### src/rtl/mul_unit.sv
// mul_unit: iterative radix-2 shift-add 32x32 multiplier feeding the HI/LO write port.
// Signed ops 0/2 exist only when MUL_SIGNED_EN is defined; otherwise every op is unsigned.
module mul_unit #(
  parameter int WIDTH = 32
) (
  input  logic             clk,
  input  logic             rst,
  input  logic             start,
  input  logic [1:0]       op,
  input  logic [WIDTH-1:0] src_a,
  input  logic [WIDTH-1:0] src_b,
  output logic             busy,
  output logic             done,
  output logic             wr_en,
  output logic [1:0]       mul_mode,
  output logic [WIDTH-1:0] wr_hi,
  output logic [WIDTH-1:0] wr_lo
);
  localparam int CW = $clog2(WIDTH);
  typedef enum logic [1:0] {IDLE, RUN, SIGN, DONE} state_t;
  state_t state_q, state_d;
  logic [CW-1:0] cnt_q, cnt_d;
  logic [WIDTH-1:0] mcand_q, mcand_d;
  logic [2*WIDTH-1:0] acc_q, acc_d, prod_q, prod_d;
  logic neg_q, neg_d, acc_mode_q, acc_mode_d;
  logic [WIDTH:0] sum;
  logic [WIDTH-1:0] a_in, b_in;
  logic neg_in;
`ifdef MUL_SIGNED_EN
  logic sgn;
  assign sgn    = ~op[0];
  assign a_in   = (sgn && src_a[WIDTH-1]) ? -src_a : src_a;
  assign b_in   = (sgn && src_b[WIDTH-1]) ? -src_b : src_b;
  assign neg_in = sgn & (src_a[WIDTH-1] ^ src_b[WIDTH-1]);
`else
  assign a_in   = src_a;
  assign b_in   = src_b;
  assign neg_in = 1'b0;
`endif
  // upper accumulator half plus multiplicand, carry kept for the right shift
  assign sum = {1'b0, acc_q[2*WIDTH-1:WIDTH]} + {1'b0, acc_q[0] ? mcand_q : {WIDTH{1'b0}}};
  always_comb begin
    state_d    = state_q;
    cnt_d      = cnt_q;
    mcand_d    = mcand_q;
    acc_d      = acc_q;
    neg_d      = neg_q;
    acc_mode_d = acc_mode_q;
    prod_d     = prod_q;
    case (state_q)
      IDLE: if (start) begin
        state_d    = RUN;
        cnt_d      = '0;
        mcand_d    = a_in;
        acc_d      = {{WIDTH{1'b0}}, b_in};
        neg_d      = neg_in;
        acc_mode_d = op[1];
      end
      RUN: begin
        acc_d   = {sum, acc_q[WIDTH-1:1]};
        cnt_d   = cnt_q + CW'(1);
        state_d = (cnt_q == CW'(WIDTH - 1)) ? SIGN : RUN;
      end
      SIGN: begin
        prod_d  = neg_q ? -acc_q : acc_q;
        state_d = DONE;
      end
      default: state_d = IDLE;
    endcase
  end
  always_ff @(posedge clk) begin
    if (rst) begin
      state_q    <= IDLE;
      cnt_q      <= '0;
      mcand_q    <= '0;
      acc_q      <= '0;
      neg_q      <= 1'b0;
      acc_mode_q <= 1'b0;
      prod_q     <= '0;
    end else begin
      state_q    <= state_d;
      cnt_q      <= cnt_d;
      mcand_q    <= mcand_d;
      acc_q      <= acc_d;
      neg_q      <= neg_d;
      acc_mode_q <= acc_mode_d;
      prod_q     <= prod_d;
    end
  end
  assign busy     = state_q != IDLE;
  assign done     = state_q == DONE;
  assign wr_en    = done;
  assign mul_mode = done ? (acc_mode_q ? 2'd2 : 2'd1) : 2'd0;
  assign wr_hi    = prod_q[2*WIDTH-1:WIDTH];
  assign wr_lo    = prod_q[WIDTH-1:0];
endmodule
### config.mk
export PLATFORM = ihp-sg13g2
export DESIGN_NAME = mul_unit
export DESIGN_NICKNAME = d
export VERILOG_FILES = /design/src/rtl/mul_unit.sv
export SDC_FILE = /design/constraint.sdc
export NUM_CORES = 1
export LEC_CHECK = 0
export BUFFER_PORTS_ARGS = -buffer_cell sg13g2_buf_2
export CORE_MARGIN = 35
export CORE_UTILIZATION = 50
export DETAILED_ROUTE_END_ITERATION = 6
export PLACE_DENSITY = 0.71
export SYNTH_ARGS = -nofsm -noshare
export SYNTH_HDL_FRONTEND = slang
export SYNTH_SLANG_ARGS = --single-unit
export TNS_END_PERCENT = 10
### constraint.sdc
create_clock -name clk -period 7.1 [get_ports clk]
set_input_delay 0.71 -clock clk [delete_from_list [all_inputs] [get_ports clk]]
set_output_delay 0.71 -clock clk [all_outputs]
set_load 0.03 [all_outputs]
==> metrics.txt, run 1 <==
outcome finished with violations; violations in the final reports max-fanout violations; worst path cell trace buf_1, buf_1, buf_1, buf_1, buf_1, nand2_1, xor2_1, nor2_1, inv_1, o21ai_1, a21o_1, a221oi_1, a221oi_1, or2_1, nor4_2, nor2_1, a21o_1, and2_1, or4_1, nand3_1; P_leak 976 nW; WP depth 20; switching part of the total power 17.0%; via count 9658; clock share of power 40.3%; GR Overflow Total 0; max-fanout violation count 1; drt wl/cell roughly 23 um; worst r2r src acc_q[0]$_SDFFE_PP0P_; final hold slack 0.293 ns; share of cells above drive strength 1 11.4%; Seq pwr share 54.5%; row count 50; Yosys reg bits 168; synth unique cells 34; cell family with most CP delay simple AND/OR/NAND/NOR gates; Detailed Place HPWL 31200 um; Mapped Avg Cell Area about 14 um^2; largest net degree at the start of global routing 17; reg2reg setup slack 3.90 ns; CP startpoint acc_q[0]$_SDFFE_PP0P_; startpoint types flip-flop; combinational share of power 5.1%; Place WS 3.97 ns; Max Root-Sink Buffers 3; GRT Util Overall 7.34%; Max stage delay on crit path 0.27 ns; utilization after layout 61.3%; Initial DRC Count approximately 500; Vert. Die Dim 263 um; drt total wl 39000 um; MaxCap Viol Count 0; Post-CTS Hold Fix Bufs 0; Cells after Synth 1345; final net count 1752; Antenna Cells 0; register area share after synthesis 44.4%; Antenna Violating Nets Remaining 0; Root Driver buf_8; Worst slew margin 81.7%; initial antenna violation count 0; Final Max Tran Viols 0; vias in the first global route around 9.5k; post-route clock period utilization 45.0%; final hold viol count 0; DRC viols 0; Crit Path Max Fanout 8; RSZ-0062 raised after global routing false; first-pass GRT wire length approximately 61000 um; I/O Buffers 136; die area 69000 um^2; Core Area approximately 36000 um^2; WP data required 7.35 ns; setup_tns 0 ns; die span in x 263 um; most frequent cells in the layout 332 x nand2_1, 202 x a21oi_1, 168 x dfrbpq_1, 168 x tiehi, 136 x buf_2; maximum VDD drop 4.51 mV; tap cell count 0; switching pwr 0.416 mW; Arr. time, crit path 3.45 ns; Area growth syn-to-layout 20.2%; Peak Freq around 310 MHz; Synth warnings 1; Worst Reg2Reg Path Length in Cells 20; number of setup violations in the final report 0; Final GP Congestion 0.532; CTS resizes 0; most common cell after layout, fill and taps aside nand2_1; Design Area, Final 22300 um^2; Clock transition at path regs 0.03 ns; drt via density 5.72; Cell Area, Placed 20700 um^2; Starting Density 51.0%; postcts setup bufs 0; Hold Path Class reg -> reg; kind of critical path reg -> reg; worst slew pin tran roughly 0.46 ns; Worst Setup Slack, final 3.90 ns; FF-to-FF End acc_q[60]$_SDFFE_PP0P_; nature of the critical path endpoint flip-flop; TritonRoute pass-1 iters 4; slowest CP cell dfrbpq_1; WHS Endpoint prod_q[6]$_SDFFE_PP0P_; critical path's most frequent cell buf_1; I/O pins 138; PwrDens 110 nW/um^2; TritonCTS Buffers 49; CTS tree done; fin crit period 3.20 ns; WP buf/inv 6; Cell Int Power 2.03 mW; Worst Hold Launch prod_q[6]$_SDFFE_PP0P_; WHS Path Cells 2; worst skew pair latency 0.37 ns; number of H-tree levels 5; Syn Std Cell Area about 19000 um^2; worst-case clock skew 0.00577 ns; CTS sink cnt around 170
worst reg2reg max path: cells and delay by family (launching register included):
kind,cells,stage delay (ns)
AOI/OAI and AO/OA,5,0.66
buffers and inverters,6,0.95
xor gates and xnor gates,1,0.13
and+or+nand+nor,8,1.05
DFF,1,0.27
registers in the layout, indices dropped and copies added (netlist names):
| signal | cells |
|---|---|
| acc_mode_q | 1 |
| prod_q | 64 |
| cnt_q | 5 |
| acc_q | 64 |
| mcand_q | 32 |
| state_q | 2 |
area by class of cell:
cell class | count | area [um^2]
Fill cell | 2031 | 14100
Multi-Input combinational cell | 1009 | 9030
Sequential cell | 168 | 8230
Timing Repair Buffer | 252 | 2080
Clock buffer | 49 | 1500
Tie cell | 168 | 1220
Inverter | 35 | 191
Clock inverter | 8 | 43.5
Yosys cell counts, drive strengths merged:
master    n  area, um^2
a21o     15         191
a21oi   205        1880
a221oi   11         160
a22oi    45         488
and2     28         254
and3      6        76.2
and4      1        14.5
buf     132        1090
dfrbpq  168        8230
inv      35         191
nand2   332        2410
nand2b    8        78.0
nand3    31         281
nand3b    4        50.8
nand4    17         185
nor2    111         809
nor2b    10        90.7
nor3     21         198
nor4      5        65.3
o21ai    73         662
or2      18         163
or3       5        63.5
or4       4        58.1
tiehi     1        7.26
xnor2    40         581
xor2     19         276
routing by layer:
metal,global-route usage (%),vias up,wire length [um]
Metal1,-,5137,-
Metal2,18.4,4282,20800
Metal3,11.6,230,17000
Metal4,0,9,1170
Metal5,0,-,74
power by group through the flow:
stage | registers [mW] | clock network [mW] | logic [mW]
finish | 1.33 | 0.986 | 0.126
CTS | 1.33 | 0.999 | 0.125
global route | 1.34 | 1.04 | 0.143
global placement | 1.34 | 0 | 0.121
floorplan | 1.33 | 0 | 0.0933
detailed placement | 1.34 | 0 | 0.124
how the worst max path moves through the flow:
| stage | endpoint | slack [ns] |
|---|---|---|
| 3_3_place_gp | acc_q[60]$_SDFFE_PP0P_ | 3.98 |
| 4_1_cts | acc_q[60]$_SDFFE_PP0P_ | 3.94 |
| 6_report | acc_q[60]$_SDFFE_PP0P_ | 3.90 |
| 3_5_place_dp | acc_q[60]$_SDFFE_PP0P_ | 3.97 |
| 2_1_floorplan | acc_q[60]$_SDFFE_PP0P_ | 4.79 |
| 5_1_grt | acc_q[60]$_SDFFE_PP0P_ | 3.61 |
per-stage QoR:
step | instances | power, mW
4_1_cts | 1689 | 2.46
3_5_place_dp | 1632 | 1.47
6_report | 1689 | 2.45
5_1_grt | 1689 | 2.52
3_3_place_gp | 1632 | 1.46
2_1_floorplan | 1512 | 1.43
kinds of logic after synthesis:
logic type	share of synthesized area (%)
other cells	0.0391
buf+inv	6.90
compound gates	18.2
flops	44.4
xor+xnor	4.62
simple gates	25.9
Note: power is estimated with default switching activity, not from simulation.
==> inputs of run 2 (changes only) <==
ABC_AREA = 1   (was default)
PLACE_DENSITY = 0.73   (was 0.71)
clock period = 2.99 ns   (was 7.1 ns; I/O delays follow)
==> run 2 against run 1 <==
- maximum frequency rose by 17%
- non-clock buffer count fell by 18
- the flow still finishes with violations (max-fanout violations)
- first-iteration DRC count fell by 37%
- sequential power rose by 140%
- critical endpoint is now acc_q[63]$_SDFFE_PP0P_
- register-to-register slack got worse by 3.6 ns
- largest power group unchanged
- hold slack got worse by 0.20 ns
==> metrics.txt, run 2 <==
reg2reg setup slack 0.27 ns (-3.63 ns); nature of the critical path endpoint flip-flop; Detailed Place HPWL 26300 um (-16%); critical path's most frequent cell nand2_2; initial antenna violation count 0 (unchanged); worst-case clock skew 0.00813 ns (+0.00236 ns); Max Root-Sink Buffers 3 (unchanged); Final GP Congestion 0.532 (about the same); GRT Util Overall 6.98% (-0.36 points); TritonCTS Buffers 49 (unchanged); multi-input gate area in the final layout 6030 um^2 (-33%); WHS Path Cells 3 (+1); CTS sink cnt 168 (unchanged); storage element area 8230 um^2 (unchanged); outcome finished with violations; worst skew pair latency 0.37 ns (about the same); via count 7726 (-20%); GR Overflow Total 0 (unchanged); FF-to-FF End acc_q[63]$_SDFFE_PP0P_; P_leak 791 nW (-19%); WHS Endpoint mcand_q[3]$_SDFFE_PP0P_; post-route clock period utilization 91.1% (+46 points); Hold Path Class in -> reg; commonest cells in the netlist 212 x a21oi_1, 194 x o21ai_1, 168 x dfrbpq_1; Worst slew margin 88.5% (+6.9 points); Vert. Die Dim 247 um (-6.0%); Max stage delay on crit path 0.18 ns (-0.09 ns); tap cell count 0 (unchanged); most frequent cells in the layout 212 x a21oi_1, 194 x o21ai_1, 168 x dfrbpq_1, 168 x tiehi, 151 x inv_1; number of H-tree levels 5 (unchanged); most common cell after layout, fill and taps aside a21oi_1; max layer used Metal4; Root Driver buf_8; I/O Buffers 136 (unchanged); dominant cell by count in the synthesized netlist a21oi_1; die span in x 247 um (-6.0%); fin crit period 2.72 ns (-0.475 ns); startpoint types flip-flop; worst r2r src acc_q[0]$_SDFFE_PP0P_; Yosys top cell area share 52.6% (+8.2 points); Area growth syn-to-layout 26.3%; leading area contributor after synthesis dfrbpq_1; drt total wl 32600 um (-16%); Yosys reg bits 168 (unchanged); RSZ-0062 raised after global routing false; synth unique cells 22 (-35%); Synth warnings 1 (unchanged); Crit Path Max Fanout 8 (unchanged); PwrDens 292 nW/um^2 (+170%); Metal4 WL post-DR 420 um (-64%); Final Max Tran Viols 0 (unchanged); maximum VDD drop 3.90 mV (-13%); worst slew pin tran 0.287 ns (-0.172 ns); row count 46 (-8.0%); kind of critical path reg -> reg; drt via density 5.33 (-6.8%); Antenna Cells 0 (unchanged); register area share after synthesis 52.6% (+8.2 points); Arr. time, crit path 2.96 ns (-0.49 ns); Initial DRC Count 310 (-37%); Cells after Synth 1060 (-21%); Top FF cell, synth dfrbpq_1; Syn Std Cell Area 15600 um^2 (-16%); Starting Density 50.9% (about the same); share of cells above drive strength 1 14.9% (+3.5 points); I/O pins 138 (unchanged); cell family with most CP delay simple AND/OR/NAND/NOR gates; Clock transition at path regs 0.03 ns (about the same); utilization after layout 64.3% (+3.1 points); Metal2 wire length 17300 um (-17%); max-fanout violation count 1 (unchanged); fillers 1623 (-20%); WP buf/inv 1 (-5); Layout Cells excl Fill 1450 (-14%); largest net degree at the start of global routing 17 (unchanged); DRC viols 0 (unchanged); Core Area 30700 um^2 (-16%); final net count 1513 (-14%); CTS tree done; Worst Hold Launch src_a[3]; die area 61000 um^2 (-12%); Mapped Avg Cell Area 14.8 um^2 (+7.0%); first-pass GRT wire length 50300 um (-18%); largest registers acc_q x64, prod_q x64, mcand_q x32; MaxCap Viol Count 0 (unchanged); dpl cells 1391 (-15%); Post-CTS Hold Fix Bufs 0 (unchanged); violations in the final reports max-fanout violations; final hold viol count 0 (unchanged); Worst Reg2Reg Path Length in Cells 33 (+65%); TritonRoute pass-1 iters 4 (unchanged); vias in the first global route 7780 (-18%); setup_tns 0 ns (unchanged); Antenna Violating Nets Remaining 0 (unchanged); drt wl/cell 22.5 um (-2.6%); slowest CP cell dfrbpq_1; number of setup violations in the final report 0 (unchanged); WL Metal3 14900 um (-12%); top cells by area, synth dfrbpq_1 53%, a21oi_1 12%, o21ai_1 11%; Peak Freq 367 MHz (+17%); WP data required 3.23 ns (-4.12 ns)
[run 2: cell count changes after synthesis, moves of 14 or more]
cell	delta
inv_1	+109
nor2_1	-71
nand4_1	-17
xor2_1	-19
or2_1	-18
and2_1	-26
a22oi_1	-45
nand2_2	+25
nand2_1	-217
a21o_1	-14
xnor2_1	-29
buf_1	-50
o21ai_1	+121
[run 2: worst max path at each step]
stage / slack (ns) / start / endpoint / cells past startpoint
6_report: 0.27 / acc_q[0]$_SDFFE_PP0P_ / acc_q[63]$_SDFFE_PP0P_ / 33
5_1_grt: 0.03 / acc_q[0]$_SDFFE_PP0P_ / acc_q[63]$_SDFFE_PP0P_ / 33
4_1_cts: 0.15 / acc_q[0]$_SDFFE_PP0P_ / acc_q[63]$_SDFFE_PP0P_ / 33
3_3_place_gp: 0.25 / acc_q[0]$_SDFFE_PP0P_ / acc_q[63]$_SDFFE_PP0P_ / 33
2_1_floorplan: 0.59 / acc_q[0]$_SDFFE_PP0P_ / acc_q[63]$_SDFFE_PP0P_ / 33
3_5_place_dp: 0.17 / acc_q[0]$_SDFFE_PP0P_ / acc_q[63]$_SDFFE_PP0P_ / 33
[run 2: layout make-up]
| cell class | count | share of cell area (%) |
|---|---|---|
| Tie cell | 168 | 6.17 |
| Inverter | 144 | 3.98 |
| Clock buffer | 49 | 7.61 |
| Timing Repair Buffer | 234 | 9.87 |
| Multi-Input combinational cell | 679 | 30.5 |
| Clock inverter | 8 | 0.220 |
| Sequential cell | 168 | 41.6 |
[run 2: cell families (layout without fill, tap and decap cells)]
kind of cell    after synthesis  count (layout)  synth area share [%]
compound gates              409             409                  23.8
xor+xnor                     11              11                  1.02
buf+inv                     212             435                  8.88
flops                       168             168                  52.6
other cells                   1             168                0.0464
simple gates                259             259                  13.6
[run 2: power by group]
group | internal, mW | total [mW] | switching (mW)
combinational | 0.0910 | 0.301 | 0.210
clock | 1.59 | 2.32 | 0.729
sequential | 3.14 | 3.15 | 0.0176
total | 4.82 | 5.78 | 0.957
[run 2: timing repair]
action	4_1_cts	5_1_grt
setup endpoints to repair	0	5
setup buffers	0	2
gates resized for setup	0	3
[run 2: layer usage]
metal | global-route usage (%) | vias to the layer above
Metal1 | - | 4257
Metal2 | 16.8 | 3372
Metal3 | 11.6 | 97
Metal4 | 0 | 0
Metal5 | 0 | -
[run 2: worst register-to-register path: cells and delay by family, from the launching register on]
kind	cells	stage delay, ns
flops	1	0.18
compound gates	4	0.46
buf+inv	1	0.13
simple gates	28	1.80
[run 2: through the flow]
| stage | power (mW) | setup WS (ns) | hold slack [ns] | cell area (um^2) |
|---|---|---|---|---|
| finish | 5.78 | 0.267 | 0.0917 | 19800 |
| global route | 5.96 | 0.0326 | 0.0600 | 19800 |
| CTS | 5.81 | 0.149 | 0.0639 | 19700 |
| detailed placement | 3.48 | 0.168 | 0.281 | 18200 |
| global placement | 3.47 | 0.253 | 0.274 | 18200 |
| floorplan | 3.38 | 0.586 | 0.265 | 16900 |
==> inputs of run 3 (changes only) <==
CTS_CLUSTER_SIZE = 8   (was default)
RECOVER_POWER = 50   (was default)
==> run 3 against run 2 <==
- the flow still finishes with violations (max-fanout violations)
- design area fell by 0.66%
- wire length fell by 0.18%
- non-clock buffer count did not move
- maximum frequency rose by 0.16%
- critical endpoint unchanged
==> metrics.txt, run 3 (synthesis results as in run 2) <==
outcome finished with violations; violations in the final reports max-fanout violations; switching part of the total power 16.6% (about the same); Starting Density 50.9% (unchanged); Initial DRC Count 299 (-3.5%); final hold viol count 0 (unchanged); first-pass GRT wire length 50300 um (unchanged); Max stage delay on crit path 0.18 ns (about the same); WP data required 3.23 ns (about the same); combinational share of power 5.2% (about the same); share of cells above drive strength 1 9.93% (-5.0 points); Layout Cells excl Fill 1450 (unchanged); final net count 1513 (unchanged); largest registers acc_q x64, prod_q x64, mcand_q x32; largest net degree at the start of global routing 17 (unchanged); Crit Path Max Fanout 8 (unchanged); Detailed Place HPWL 26300 um (unchanged); critical path's most frequent cell nand2_2; Peak Freq 368 MHz (+0.16%); fillers 1655 (+2.0%); Worst Reg2Reg Path Length in Cells 33 (unchanged); worst skew pair latency 0.37 ns (about the same); WL Metal3 14800 um (-0.28%); Core Area 30700 um^2 (unchanged); Root Driver buf_8; TritonRoute pass-1 iters 4 (unchanged); multi-input gate area in the final layout 6030 um^2 (unchanged); I/O pins 138 (unchanged); Final GP Congestion 0.532 (unchanged); Worst slew margin 88.7% (+0.15 points); Final Max Tran Viols 0 (unchanged); max-fanout violation count 1 (unchanged); GRT Util Overall 6.98% (unchanged); worst-case clock skew 0.00715 ns (-0.000987 ns); I/O Buffers 136 (unchanged); Antenna Cells 0 (unchanged); Cell Int Power 4.82 mW (about the same); startpoint types flip-flop; Metal4 WL post-DR 380 um (-9.5%); kind of critical path reg -> reg; clock share of power 40.2% (about the same); vias in the first global route 7780 (unchanged); RSZ-0062 raised after global routing false; die area 61000 um^2 (unchanged); drt via density 5.30 (-0.60%); most frequent cells in the layout 212 x a21oi_1, 194 x o21ai_1, 168 x dfrbpq_1, 168 x tiehi, 167 x buf_1; maximum VDD drop 3.90 mV (about the same); Hold Path Class in -> reg; Clock transition at path regs 0.03 ns (about the same); DRC viols 0 (unchanged); GR Overflow Total 0 (unchanged); row count 46 (unchanged); tap cell count 0 (unchanged); drt total wl 32500 um (-0.18%); MaxCap Viol Count 0 (unchanged); Antenna Violating Nets Remaining 0 (unchanged); worst slew pin tran 0.284 ns (-0.00375 ns); Metal2 wire length 17300 um (+0.12%); P_leak 788 nW (-0.35%); CTS sink cnt 168 (unchanged); fin crit period 2.72 ns (-0.00446 ns); most common cell after layout, fill and taps aside a21oi_1; Seq pwr share 54.6% (about the same); post-route clock period utilization 90.9% (-0.15 points); PwrDens 294 nW/um^2 (+0.67%); slowest CP cell dfrbpq_1; Arr. time, crit path 2.96 ns (about the same); die span in x 247 um (unchanged); number of H-tree levels 5 (unchanged); worst r2r src acc_q[0]$_SDFFE_PP0P_; Worst Hold Launch src_a[3]; Area growth syn-to-layout 25.5%; drt wl/cell 22.4 um (-0.18%); setup_tns 0 ns (unchanged); number of setup violations in the final report 0 (unchanged); via count 7680 (-0.60%); TritonCTS Buffers 49 (unchanged); dpl cells 1391 (unchanged); WHS Path Cells 3 (unchanged); storage element area 8230 um^2 (unchanged); switching pwr 0.957 mW (about the same); nature of the critical path endpoint flip-flop; Max Root-Sink Buffers 3 (unchanged); CTS tree done; CP startpoint acc_q[0]$_SDFFE_PP0P_; Vert. Die Dim 247 um (unchanged); initial antenna violation count 0 (unchanged)
-- run 3: power groups by stage --
stage                     Combinational [mW]  Sequential, mW  Clock (mW)
after floorplan                        0.206            3.18           0
after global placement                 0.289            3.18           0
after detailed placement               0.296            3.18           0
after CTS                              0.298            3.15        2.36
after global routing                   0.342            3.16        2.46
final                                  0.301            3.15        2.32
-- run 3: cell type report --
class | count | share of cell area (%)
clock buffer | 49 | 7.66
multi-input combinational | 679 | 30.7
timing repair buffer | 234 | 9.27
clock inverter | 8 | 0.222
tie | 168 | 6.21
inverter | 144 | 4.00
sequential | 168 | 41.9
-- run 3: final timing paths --
| check | to | slack [ns] |
|---|---|---|
| max reg2reg | acc_q[63]$_SDFFE_PP0P_ | 0.27 |
| min reg2reg | cnt_q[2]$_SDFFE_PP0P_ | 0.28 |
| min | mcand_q[3]$_SDFFE_PP0P_ | 0.09 |
| max | acc_q[63]$_SDFFE_PP0P_ | 0.27 |
-- run 3: critical path: cells and delay by family (launching register included) --
kind                   cells  cell delay, ns
AND/OR/NAND/NOR           28            1.80
AO/OA/AOI/OAI              4            0.46
flip-flops                 1            0.18
buffers and inverters      1            0.13
-- run 3: timing repair --
| item | in CTS | in global routing |
|---|---|---|
| setup endpoints to repair | 0 | 5 |
| hold buffers | 0 | 0 |
| setup buffers | 0 | 2 |
| gates resized for setup | 0 | 3 |
| hold endpoints to repair | 0 | 0 |
-- run 3: layer usage --
metal   vias up  part of all wire [%]  global-route usage, %
Metal3       74                    46                   11.6
Metal2     3352                    53                   16.8
Metal5        -                     0                      0
Metal1     4254                     -                      -
Metal4        0                   1.2                      0
-- run 3: per-stage QoR --
step / setup slack (ns) / instance area [um^2] / utilization [%] / hold WS (ns) / power [mW]
2_1_floorplan: 0.586 / 16900 / - / 0.265 / 3.38
3_3_place_gp: 0.253 / 18200 / 59.2 / 0.274 / 3.47
6_report: 0.272 / 19600 / 63.9 / 0.0926 / 5.78
5_1_grt: 0.0326 / 19600 / 63.9 / 0.0600 / 5.96
3_5_place_dp: 0.168 / 18200 / 59.2 / 0.281 / 3.48
4_1_cts: 0.149 / 19700 / 64.3 / 0.0639 / 5.81
